## src/rtl/lock_pkg.sv

```systemverilog
// rtl/lock_pkg.sv - shared states, press codes and display constants for lock_controller
// ST_SET exists only when LOCK_CODE_CHANGE_EN is defined.
package lock_pkg;

    typedef enum logic [2:0] {
        ST_ENTRY   = 3'd0,
        ST_CHECK   = 3'd1,
        ST_OPEN    = 3'd2,
        ST_LOCKOUT = 3'd3
`ifdef LOCK_CODE_CHANGE_EN
        ,
        ST_SET     = 3'd4
`endif
    } lock_state_e;

    localparam logic [2:0] PRESS_SHORT = 3'b001;
    localparam logic [2:0] PRESS_LONG  = 3'b010;

    localparam logic [3:0] DISP_OPEN = 4'h0;
    localparam logic [3:0] DISP_LOCK = 4'hF;

    localparam int unsigned TIMER_W_MIN = 17;

    // Digit 0 lives in the top nibble, digit 3 in the bottom nibble.
    function automatic logic [15:0] set_digit(input logic [15:0] code,
                                              input logic [1:0]  idx,
                                              input logic [3:0]  val);
        logic [15:0] r;
        r = code;
        case (idx)
            2'd0:    r[15:12] = val;
            2'd1:    r[11:8]  = val;
            2'd2:    r[7:4]   = val;
            default: r[3:0]   = val;
        endcase
        return r;
    endfunction

endpackage

```

## src/rtl/lock_timer.sv

```systemverilog
// rtl/lock_timer.sv - loadable down-counter that stops at zero
// Shared between the OPEN and LOCKOUT intervals.
module lock_timer #(
    parameter int unsigned W = 17
) (
    input  logic         clk,
    input  logic         rstn,
    input  logic         load,
    input  logic [W-1:0] load_value,
    input  logic         en,
    output logic         zero
);

    logic [W-1:0] count_q;
    logic [W-1:0] count_d;

    always_comb begin
        count_d = count_q;
        if (load) begin
            count_d = load_value;
        end else if (en && (count_q != '0)) begin
            count_d = count_q - W'(1);
        end
    end

    always_ff @(posedge clk or negedge rstn) begin
        if (!rstn) begin
            count_q <= '0;
        end else begin
            count_q <= count_d;
        end
    end

    assign zero = (count_q == '0);

endmodule

```

## src/rtl/lock_controller.sv

```systemverilog
// rtl/lock_controller.sv - 4-digit code entry, compare, unlock and lockout sequencing
// LOCK_CODE_CHANGE_EN adds the SET state for rewriting the stored code from OPEN.
module lock_controller
    import lock_pkg::*;
#(
    parameter logic [15:0] CODE           = 16'h1234,
    parameter int unsigned UNLOCK_CYCLES  = 50000,
    parameter int unsigned MAX_FAILS      = 3,
    parameter int unsigned LOCKOUT_CYCLES = 100000
) (
    input  logic       clk,
    input  logic       rstn,
    input  logic [3:0] enc,
    input  logic [2:0] pb_press_type,
    output logic [3:0] display_value,
    output logic [1:0] display_select,
    output logic       unlocked,
    output logic       lockout,
    output logic       fail
);

    localparam int unsigned MAX_CYC = (UNLOCK_CYCLES > LOCKOUT_CYCLES) ? UNLOCK_CYCLES : LOCKOUT_CYCLES;
    localparam int unsigned TIMER_W = ($clog2(MAX_CYC) > TIMER_W_MIN) ? $clog2(MAX_CYC) : TIMER_W_MIN;
    localparam int unsigned FAIL_W  = $clog2(MAX_FAILS + 1);

    lock_state_e       state_q, state_d;
    logic [1:0]        idx_q, idx_d;
    logic [FAIL_W-1:0] fail_cnt_q, fail_cnt_d;
    logic [FAIL_W-1:0] fail_cnt_inc;
    logic [15:0]       digits_q, digits_d;
    logic [15:0]       digits_new;
    logic [15:0]       stored_code;

    logic [3:0]        display_value_q, display_value_d;
    logic [1:0]        display_select_q, display_select_d;
    logic              unlocked_q, unlocked_d;
    logic              lockout_q, lockout_d;
    logic              fail_q, fail_d;

    logic               tmr_load;
    logic [TIMER_W-1:0] tmr_load_val;
    logic               tmr_en;
    logic               tmr_zero;

    logic press_short;
    logic press_long;

    assign press_short  = (pb_press_type == PRESS_SHORT);
    assign press_long   = (pb_press_type == PRESS_LONG);
    assign digits_new   = set_digit(digits_q, idx_q, enc);
    assign fail_cnt_inc = fail_cnt_q + FAIL_W'(1);

`ifdef LOCK_CODE_CHANGE_EN
    logic [15:0] code_q, code_d;
    assign stored_code = code_q;
`else
    assign stored_code = CODE;
`endif

    lock_timer #(
        .W (TIMER_W)
    ) u_timer (
        .clk        (clk),
        .rstn       (rstn),
        .load       (tmr_load),
        .load_value (tmr_load_val),
        .en         (tmr_en),
        .zero       (tmr_zero)
    );

    always_comb begin
        state_d      = state_q;
        idx_d        = idx_q;
        fail_cnt_d   = fail_cnt_q;
        digits_d     = digits_q;
`ifdef LOCK_CODE_CHANGE_EN
        code_d       = code_q;
`endif
        fail_d       = 1'b0;
        tmr_load     = 1'b0;
        tmr_load_val = '0;
        tmr_en       = 1'b0;

        case (state_q)
            ST_ENTRY: begin
                if (press_short) begin
                    digits_d = digits_new;
                    if (idx_q == 2'd3) begin
                        state_d = ST_CHECK;
                        idx_d   = 2'd0;
                    end else begin
                        idx_d = idx_q + 2'd1;
                    end
                end else if (press_long) begin
                    digits_d = '0;
                    idx_d    = 2'd0;
                end
            end

            ST_CHECK: begin
                digits_d = '0;
                if (digits_q == stored_code) begin
                    state_d      = ST_OPEN;
                    fail_cnt_d   = '0;
                    tmr_load     = 1'b1;
                    tmr_load_val = TIMER_W'(UNLOCK_CYCLES - 1);
                end else begin
                    fail_d = 1'b1;
                    if (fail_cnt_inc == FAIL_W'(MAX_FAILS)) begin
                        state_d      = ST_LOCKOUT;
                        fail_cnt_d   = '0;
                        tmr_load     = 1'b1;
                        tmr_load_val = TIMER_W'(LOCKOUT_CYCLES - 1);
                    end else begin
                        state_d    = ST_ENTRY;
                        fail_cnt_d = fail_cnt_inc;
                    end
                end
            end

            ST_OPEN: begin
                tmr_en = 1'b1;
                if (press_short) begin
                    state_d = ST_ENTRY;
`ifdef LOCK_CODE_CHANGE_EN
                end else if (press_long) begin
                    state_d  = ST_SET;
                    idx_d    = 2'd0;
                    digits_d = '0;
`endif
                end else if (tmr_zero) begin
                    state_d = ST_ENTRY;
                end
            end

            ST_LOCKOUT: begin
                tmr_en = 1'b1;
                if (tmr_zero) begin
                    state_d = ST_ENTRY;
                end
            end

`ifdef LOCK_CODE_CHANGE_EN
            // Timer stays frozen here; an abort restarts the full open window.
            ST_SET: begin
                if (press_short) begin
                    if (idx_q == 2'd3) begin
                        code_d   = digits_new;
                        digits_d = '0;
                        idx_d    = 2'd0;
                        state_d  = ST_ENTRY;
                    end else begin
                        digits_d = digits_new;
                        idx_d    = idx_q + 2'd1;
                    end
                end else if (press_long) begin
                    state_d      = ST_OPEN;
                    digits_d     = '0;
                    idx_d        = 2'd0;
                    tmr_load     = 1'b1;
                    tmr_load_val = TIMER_W'(UNLOCK_CYCLES - 1);
                end
            end
`endif

            default: begin
                state_d = ST_ENTRY;
            end
        endcase

        // Outputs are registered from the next state so they line up with it.
        unlocked_d = (state_d == ST_OPEN);
`ifdef LOCK_CODE_CHANGE_EN
        if (state_d == ST_SET) begin
            unlocked_d = 1'b1;
        end
`endif
        lockout_d = (state_d == ST_LOCKOUT);

        case (state_d)
            ST_OPEN: begin
                display_value_d  = DISP_OPEN;
                display_select_d = 2'd0;
            end
            ST_LOCKOUT: begin
                display_value_d  = DISP_LOCK;
                display_select_d = 2'd0;
            end
            default: begin
                display_value_d  = enc;
                display_select_d = idx_d;
            end
        endcase
    end

    always_ff @(posedge clk or negedge rstn) begin
        if (!rstn) begin
            state_q          <= ST_ENTRY;
            idx_q            <= 2'd0;
            fail_cnt_q       <= '0;
            digits_q         <= '0;
            display_value_q  <= 4'h0;
            display_select_q <= 2'd0;
            unlocked_q       <= 1'b0;
            lockout_q        <= 1'b0;
            fail_q           <= 1'b0;
        end else begin
            state_q          <= state_d;
            idx_q            <= idx_d;
            fail_cnt_q       <= fail_cnt_d;
            digits_q         <= digits_d;
            display_value_q  <= display_value_d;
            display_select_q <= display_select_d;
            unlocked_q       <= unlocked_d;
            lockout_q        <= lockout_d;
            fail_q           <= fail_d;
        end
    end

`ifdef LOCK_CODE_CHANGE_EN
    always_ff @(posedge clk or negedge rstn) begin
        if (!rstn) begin
            code_q <= CODE;
        end else begin
            code_q <= code_d;
        end
    end
`endif

    assign display_value  = display_value_q;
    assign display_select = display_select_q;
    assign unlocked       = unlocked_q;
    assign lockout        = lockout_q;
    assign fail           = fail_q;

endmodule

```

## config.mk

```make
export PLATFORM = ihp-sg13g2
export DESIGN_NAME = lock_controller
export DESIGN_NICKNAME = d
export VERILOG_FILES = /design/src/rtl/lock_pkg.sv /design/src/rtl/lock_timer.sv /design/src/rtl/lock_controller.sv
export SDC_FILE = /design/constraint.sdc
export NUM_CORES = 1
export LEC_CHECK = 0
export ABC_AREA = 1
export BUFFER_PORTS_ARGS = -buffer_cell sg13g2_buf_1
export CAP_MARGIN = 30
export CORE_UTILIZATION = 53
export DETAILED_ROUTE_END_ITERATION = 7
export PLACE_DENSITY = 0.81
export SETUP_SLACK_MARGIN = 0.02
export SLEW_MARGIN = 15
export SYNTH_ARGS = -nofsm -noshare
export SYNTH_HDL_FRONTEND = slang
export SYNTH_SLANG_ARGS = --single-unit
```

## constraint.sdc

```tcl
create_clock -name clk -period 1.97 [get_ports clk]
set_clock_uncertainty 0.05 [all_clocks]
set_input_delay 0.197 -clock clk [delete_from_list [all_inputs] [get_ports clk]]
set_output_delay 0.197 -clock clk [all_outputs]
set_load 0.1 [all_outputs]
```

==> reports/qor.yml, run 1 <==
area_growth_pct: 8.91
syn-num-nets: 259
worstPathCellList: "nor2_2 > nand4_1 > nor3_2 > nand3_1 > nor3_2 > nand3_1 > nor3_2 > nand3_1 > nand2_2 > nand2_2 > buf_2 > nor2_1 > a21oi_1"
synth_top_area_share_pct: 57.4
arrival_ns: 1.87
cts_buffers: 9
hold_path_class: "input pin to flip-flop"
yosysTopAreaCell: "dfrbpq_1"
critPathMaxFanout: 7
crit_required_ns: 2.02
cts_root_buf: "buf_4"
floorplan.rows: 22
crit_path_max_incr_delay_ns: 0.21
synth_warnings: 1
p_leak_nw: 196
avgViaCountPerCell: 5.91
grt_util_all_layers_pct: 5.55
htreeDepth: 3
hold_buffers: 0
clk_pin_slew_worst_paths_ns: 0.05
p_switching_mw: 0.750
instances_no_fill: 297
relSlewSlack_pct: 83.1
setup_slack_ns: 0.150
cts_buffer_depth: 2
p_sw_share_pct: 26.8
seq_area_frac_synth_pct: 57.4
drv_fanout: 0
first_pass_iters: 4
drc: 0
final_max_slew_viol_count: 0
avgRoutedWirePerCell_um: 19.9
syn_avg_cell_area_sq_um: 16.4
yosysUniqueCellTypes: 27
power_density_nw_per_um2: 628
hold_viol_final: 0
p_clk_share_pct: 12.7
n_antenna_cell: 0
drt_iter0_drc: 70
maxCapViolCount: 0
gp_congestion: 0.497
io_buffers: 17
design_area_sq_um: 4460
cts_tree: "done"
final_core_util_pct: 61.4
status: "finished clean"
antenna_left: 0
worst-slew-pin-transition_ns: 0.423
grt_max_degree: 9
clock_sinks: 48
die_h_um: 123
dp.cells: 278
fillers: 382
rsz0062_at_grt: "no"
antenna_found_initial: 0
die_w_um: 123
placed_area_sq_um: 4250
ioPinCount: 18
dpl.hpwl_um: 4550
intPower_mw: 2.05
core-area_sq_um: 7260
wirelength_um: 5920
cp-start-kind: "flip-flop"
die_area_sq_um: 15100
layout-drive-gt1-share_pct: 7.41
syn_area_sq_um: 4100
setup_viol: 0
layout_min_cycle_time_ns: 1.82
endpoint_kind: "flip-flop"
nNetsFinal: 308
clkLatencyLatePin_ns: 0.22
seqPwrFrac_pct: 56.3
cp_top_family: "simple AND/OR/NAND/NOR gates"
grt_pass1_vias: 1724
fin_setup_tns_ns: 0
vdd.ir_drop.worst_uv: 5060
cp_num_buf_inv: 1
synth_cells: 250
start_util_pct: 56.4
fmax_mhz: 549
critPathKind: "flip-flop to flip-flop"
p_comb_share_pct: 31.0
dr_total_vias: 1755
dp_worst_setup_slack_ns: 0.0958
grt_pass1_wl_um: 9450
cp_slowest_cell: "dfrbpq_2"
holdWs_ns: 0.0991
nWellTaps: 0
reg2reg_slack_ns: 0.15
period_share_pct: 92.4
ys_top_cells_by_area: "dfrbpq_1 (57%), o21ai_1 (9.1%), nand2_1 (9.0%), inv_1 (4.5%), nor2_1 (2.7%)"
ys_ff_latch: 48
total_power_mw: 2.80
globalRoute.totalOverflow: 0
state kept, by name (all words and copies together) (netlist names), 2 cells and up:
| signal | count |
|---|---|
| display_value | 4 |
| u_timer.count_q | 17 |
| digits_q | 16 |
| idx_q | 2 |
| state_q | 2 |
| fail_cnt_q | 2 |
| display_select | 2 |
power groups by stage:
stage | registers [mW] | logic, mW | clock network, mW
final | 1.58 | 0.869 | 0.356
after global routing | 1.59 | 0.951 | 0.405
after CTS | 1.58 | 0.791 | 0.369
after detailed placement | 1.59 | 0.787 | 0
after global placement | 1.59 | 0.773 | 0
after floorplan | 1.64 | 0.551 | 0
routing by layer:
layer / track usage [%] / routed length (um) / share of wire [%] / vias to the layer above
Metal5: 0 / 0 / 0 / -
Metal4: 0 / 176 / 3.0 / 0
Metal3: 9.77 / 2910 / 49 / 32
Metal2: 12.8 / 2830 / 48 / 781
Metal1: - / - / - / 942
synthesized netlist by cell type (all sizes together):
master	n
a21o	1
a21oi	11
a22oi	1
and2	1
and4	1
buf	5
dfrbpq	48
inv	35
nand2	54
nand2b	3
nand3	11
nand3b	1
nand4	2
nor2	16
nor2b	2
nor3	5
nor4	2
o21ai	41
xnor2	7
xor2	3
cells in the final DEF (no fill, tap or decap), drive strengths merged:
| cell | Yosys | layout |
|---|---|---|
| xor2 | 3 | 3 |
| nand4 | 2 | 2 |
| o21ai | 41 | 41 |
| nand2 | 54 | 54 |
| a21oi | 11 | 11 |
| a21o | 1 | 1 |
| nand2b | 3 | 3 |
| nand3 | 11 | 11 |
| a22oi | 1 | 1 |
| xnor2 | 7 | 7 |
| and2 | 1 | 1 |
| dfrbpq | 48 | 48 |
| nor2 | 16 | 16 |
| buf | 5 | 52 |
| inv | 35 | 35 |
| nand3b | 1 | 1 |
| nor2b | 2 | 2 |
| nor3 | 5 | 5 |
| and4 | 1 | 1 |
| nor4 | 2 | 2 |
layout make-up:
cell class | instances | area (sq um) | area share [%]
multi-input cells | 162 | 1460 | 32.8
repair buffers | 43 | 323 | 7.24
flip-flops and latches | 48 | 2350 | 52.8
clock buffers | 9 | 131 | 2.93
inverters | 35 | 192 | 4.31
kinds of logic (layout without fill, tap and decap cells):
kind of cell           after synthesis  after routing  share of synthesized area (%)
AND/OR/NAND/NOR                     98             98                           19.9
AO/OA/AOI/OAI                       54             54                           12.2
flip-flops                          48             48                           57.4
buffers and inverters               40             87                           6.91
XOR/XNOR                            10             10                           3.54
path summary, 6_finish.rpt:
kind                                    startpoint            endpoint  depth (start not counted)
worst max-delay path            u_timer.count_q[0]  u_timer.count_q[9]                         13
worst min-delay path                        enc[2]    display_value[2]                          3
worst max register to register  u_timer.count_q[0]  u_timer.count_q[9]                         13
worst min register to register        digits_q[10]        digits_q[10]                          2
max in group asynchronous                     rstn   display_select[1]                          3
min in group asynchronous                     rstn  u_timer.count_q[4]                          1
timing repair:
action / in CTS / in global routing
setup buffers: 0 / 10
resized for setup: 0 / 3
setup endpoints to repair: 0 / 20
tightest hold or removal path: cells and delay by family:
family / cells / cell delay (ns)
AND/OR/NAND/NOR: 2 / 0.08
buffers and inverters: 1 / 0.06
Power figures use the tool's default switching activity.
==> run 2, diff against run 1 <==
- clock period: 1.97 -> 1.6 ns (I/O delays scaled with it)
==> run 2 against run 1 <==
Compared with the run above:
- die area unchanged
- design area is 5.6% higher
- routed wire length is 6.9% higher
- register-to-register slack worse by 0.23 ns
- first-iteration DRC count up 79%
- critical path depth rose by 1
- global-route usage grew 0.38 points
- the flow now finishes with violations (negative setup slack)
- sequential power increased by 23%
- via count grew 2.3%
- clock power increased by 46%
- largest power group unchanged
- core utilization up 3.4 points
==> reports/qor.yml, run 2 (same netlist as run 1, synthesis figures left out) <==
antenna_left: 0
fillers: 361
reg2reg_slack_ns: -0.08
largest_reg_flops: 17
power_density_nw_per_um2: 781
holdPathEnd: "display_value[1]"
cts_root_buf: "buf_4"
first_pass_iters: 4
r2r_start: "u_timer.count_q[0]"
dp_worst_setup_slack_ns: -0.0791
drc: 0
grt_pass1_wl_um: 10500
nWellTaps: 0
status: "finished with violations"
critPathMaxFanout: 3
floorplan.rows: 22
wirelength_um: 6330
cp-start-kind: "flip-flop"
violations: "negative setup slack"
final_core_util_pct: 64.8
start_util_pct: 56.4
grt_max_degree: 9
vdd.ir_drop.worst_uv: 9960
io_buffers: 17
hold_viol_final: 0
layout-drive-gt1-share_pct: 15.3
n_antenna_cell: 0
antenna_found_initial: 0
cts_buffer_depth: 2
holdWs_ns: 0.0752
ioPinCount: 18
rsz0062_at_grt: "yes"
die_area_sq_um: 15100
clk_pin_slew_worst_paths_ns: 0.05
dr_total_vias: 1796
setup_viol: 22
critPathKind: "flip-flop to flip-flop"
layout_common_cells: "buf_1 (51), dfrbpq_1 (45), nand2_1 (42)"
cts_tree: "done"
endpoint_kind: "flip-flop"
cp_top_family: "simple AND/OR/NAND/NOR gates"
core-area_sq_um: 7260
setup_slack_ns: -0.0764
clkLatencyLatePin_ns: 0.22
relSlewSlack_pct: 82.7
globalRoute.totalOverflow: 0
worstHoldStart: "enc[1]"
crit_required_ns: 1.65
period_share_pct: 105
reg2regPathDepth: 14
worst-slew-pin-transition_ns: 0.433
die_w_um: 123
avgRoutedWirePerCell_um: 20.1
hold_path_depth: 3
drt_iter0_drc: 125
cp_common_cell: "nand3_1"
gp_congestion: 0.486
avgViaCountPerCell: 5.72
p_leak_nw: 187
grt_util_all_layers_pct: 5.93
hold_path_class: "input pin to flip-flop"
cp_num_buf_inv: 3
clock_sinks: 48
layout_min_cycle_time_ns: 1.68
timing.rr.end: "u_timer.count_q[1]"
dpl.hpwl_um: 4710
die_h_um: 123
final_max_slew_viol_count: 0
cts_buffers: 9
nNetsFinal: 318
worstPathCellList: "nor2_2 > nand4_1 > nor3_2 > nand3_1 > nor3_2 > nand3_1 > nor3_2 > nand3_1 > nand2_2 > buf_2 > buf_1 > buf_2 > nand3_1 > nand2_1"
arrival_ns: 1.73
drv_fanout: 0
area_growth_pct: 15.0
grt_pass1_vias: 1838
htreeDepth: 3
maxCapViolCount: 0
crit_path_max_incr_delay_ns: 0.19
fmax_mhz: 597
final_common_cell: "buf_1"
cp_slowest_cell: "dfrbpq_2"
regMostFlops: "u_timer.count_q"
run 2: cell count changes in the layout (fill, tap and decap cells not counted), moves of 3 or more:
cell	previous run	this run
nor2_2	1	7
inv_1	34	31
buf_1	40	51
nand2_1	51	42
inv_4	0	3
nor2_1	15	9
nand2_2	3	12
run 2: per-stage QoR:
stage / area [sq um] / power [mW] / TNS [ns] / cells
global placement: 4350 / 2.94 / 0 / 290
floorplan: 4100 / 2.70 / -4.35 / 250
global route: 4710 / 3.87 / -5.16 / 314
finish: 4710 / 3.68 / -1.02 / 314
CTS: 4640 / 3.54 / -0.614 / 313
detailed placement: 4350 / 2.96 / -0.581 / 290
run 2: worst register-to-register path, delay by kind of cell, from the launching register on:
kind	cells	stage delay, ns
and+or+nand+nor	11	1.08
buffers and inverters	3	0.24
DFF	1	0.19
run 2: where the power goes:
group / total [mW] / switching [mW] / internal, mW
Combinational: 1.22 / 0.660 / 0.562
Sequential: 1.94 / 0.0719 / 1.86
Clock: 0.519 / 0.263 / 0.256
Total: 3.68 / 0.995 / 2.68
run 2: worst max path at each step:
stage / from / endpoint / slack [ns] / cells after the start
floorplan: u_timer.count_q[0] / u_timer.count_q[11] / -0.22 / 13
global placement: u_timer.count_q[0] / u_timer.count_q[9] / 0.006 / 13
detailed placement: u_timer.count_q[0] / u_timer.count_q[9] / -0.08 / 13
CTS: u_timer.count_q[0] / u_timer.count_q[6] / -0.05 / 12
global route: u_timer.count_q[0] / u_timer.count_q[5] / -0.24 / 13
finish: u_timer.count_q[0] / u_timer.count_q[1] / -0.08 / 14
run 2: layout make-up:
type                            count  area, sq um  share of cell area, %
Multi-Input combinational cell    162         1520                   32.2
Timing Repair Buffer               53          446                   9.48
Inverter                           35          209                   4.43
Sequential cell                    48         2360                   50.1
Clock buffer                       16          181                   3.85
run 2: routing by layer:
layer,global-route usage [%],up-vias,routed length [um]
Metal1,-,969,-
Metal2,15.2,784,3380
Metal4,0,0,232
Metal5,0,-,0
Metal3,9.28,43,2710
run 2: timing repair:
action	4_1_cts	5_1_grt
pin swaps	1	5
gates cloned	0	0
setup buffers	7	4
hold buffers	0	0
endpoints found under the setup margin	20	27
resized for setup	16	17
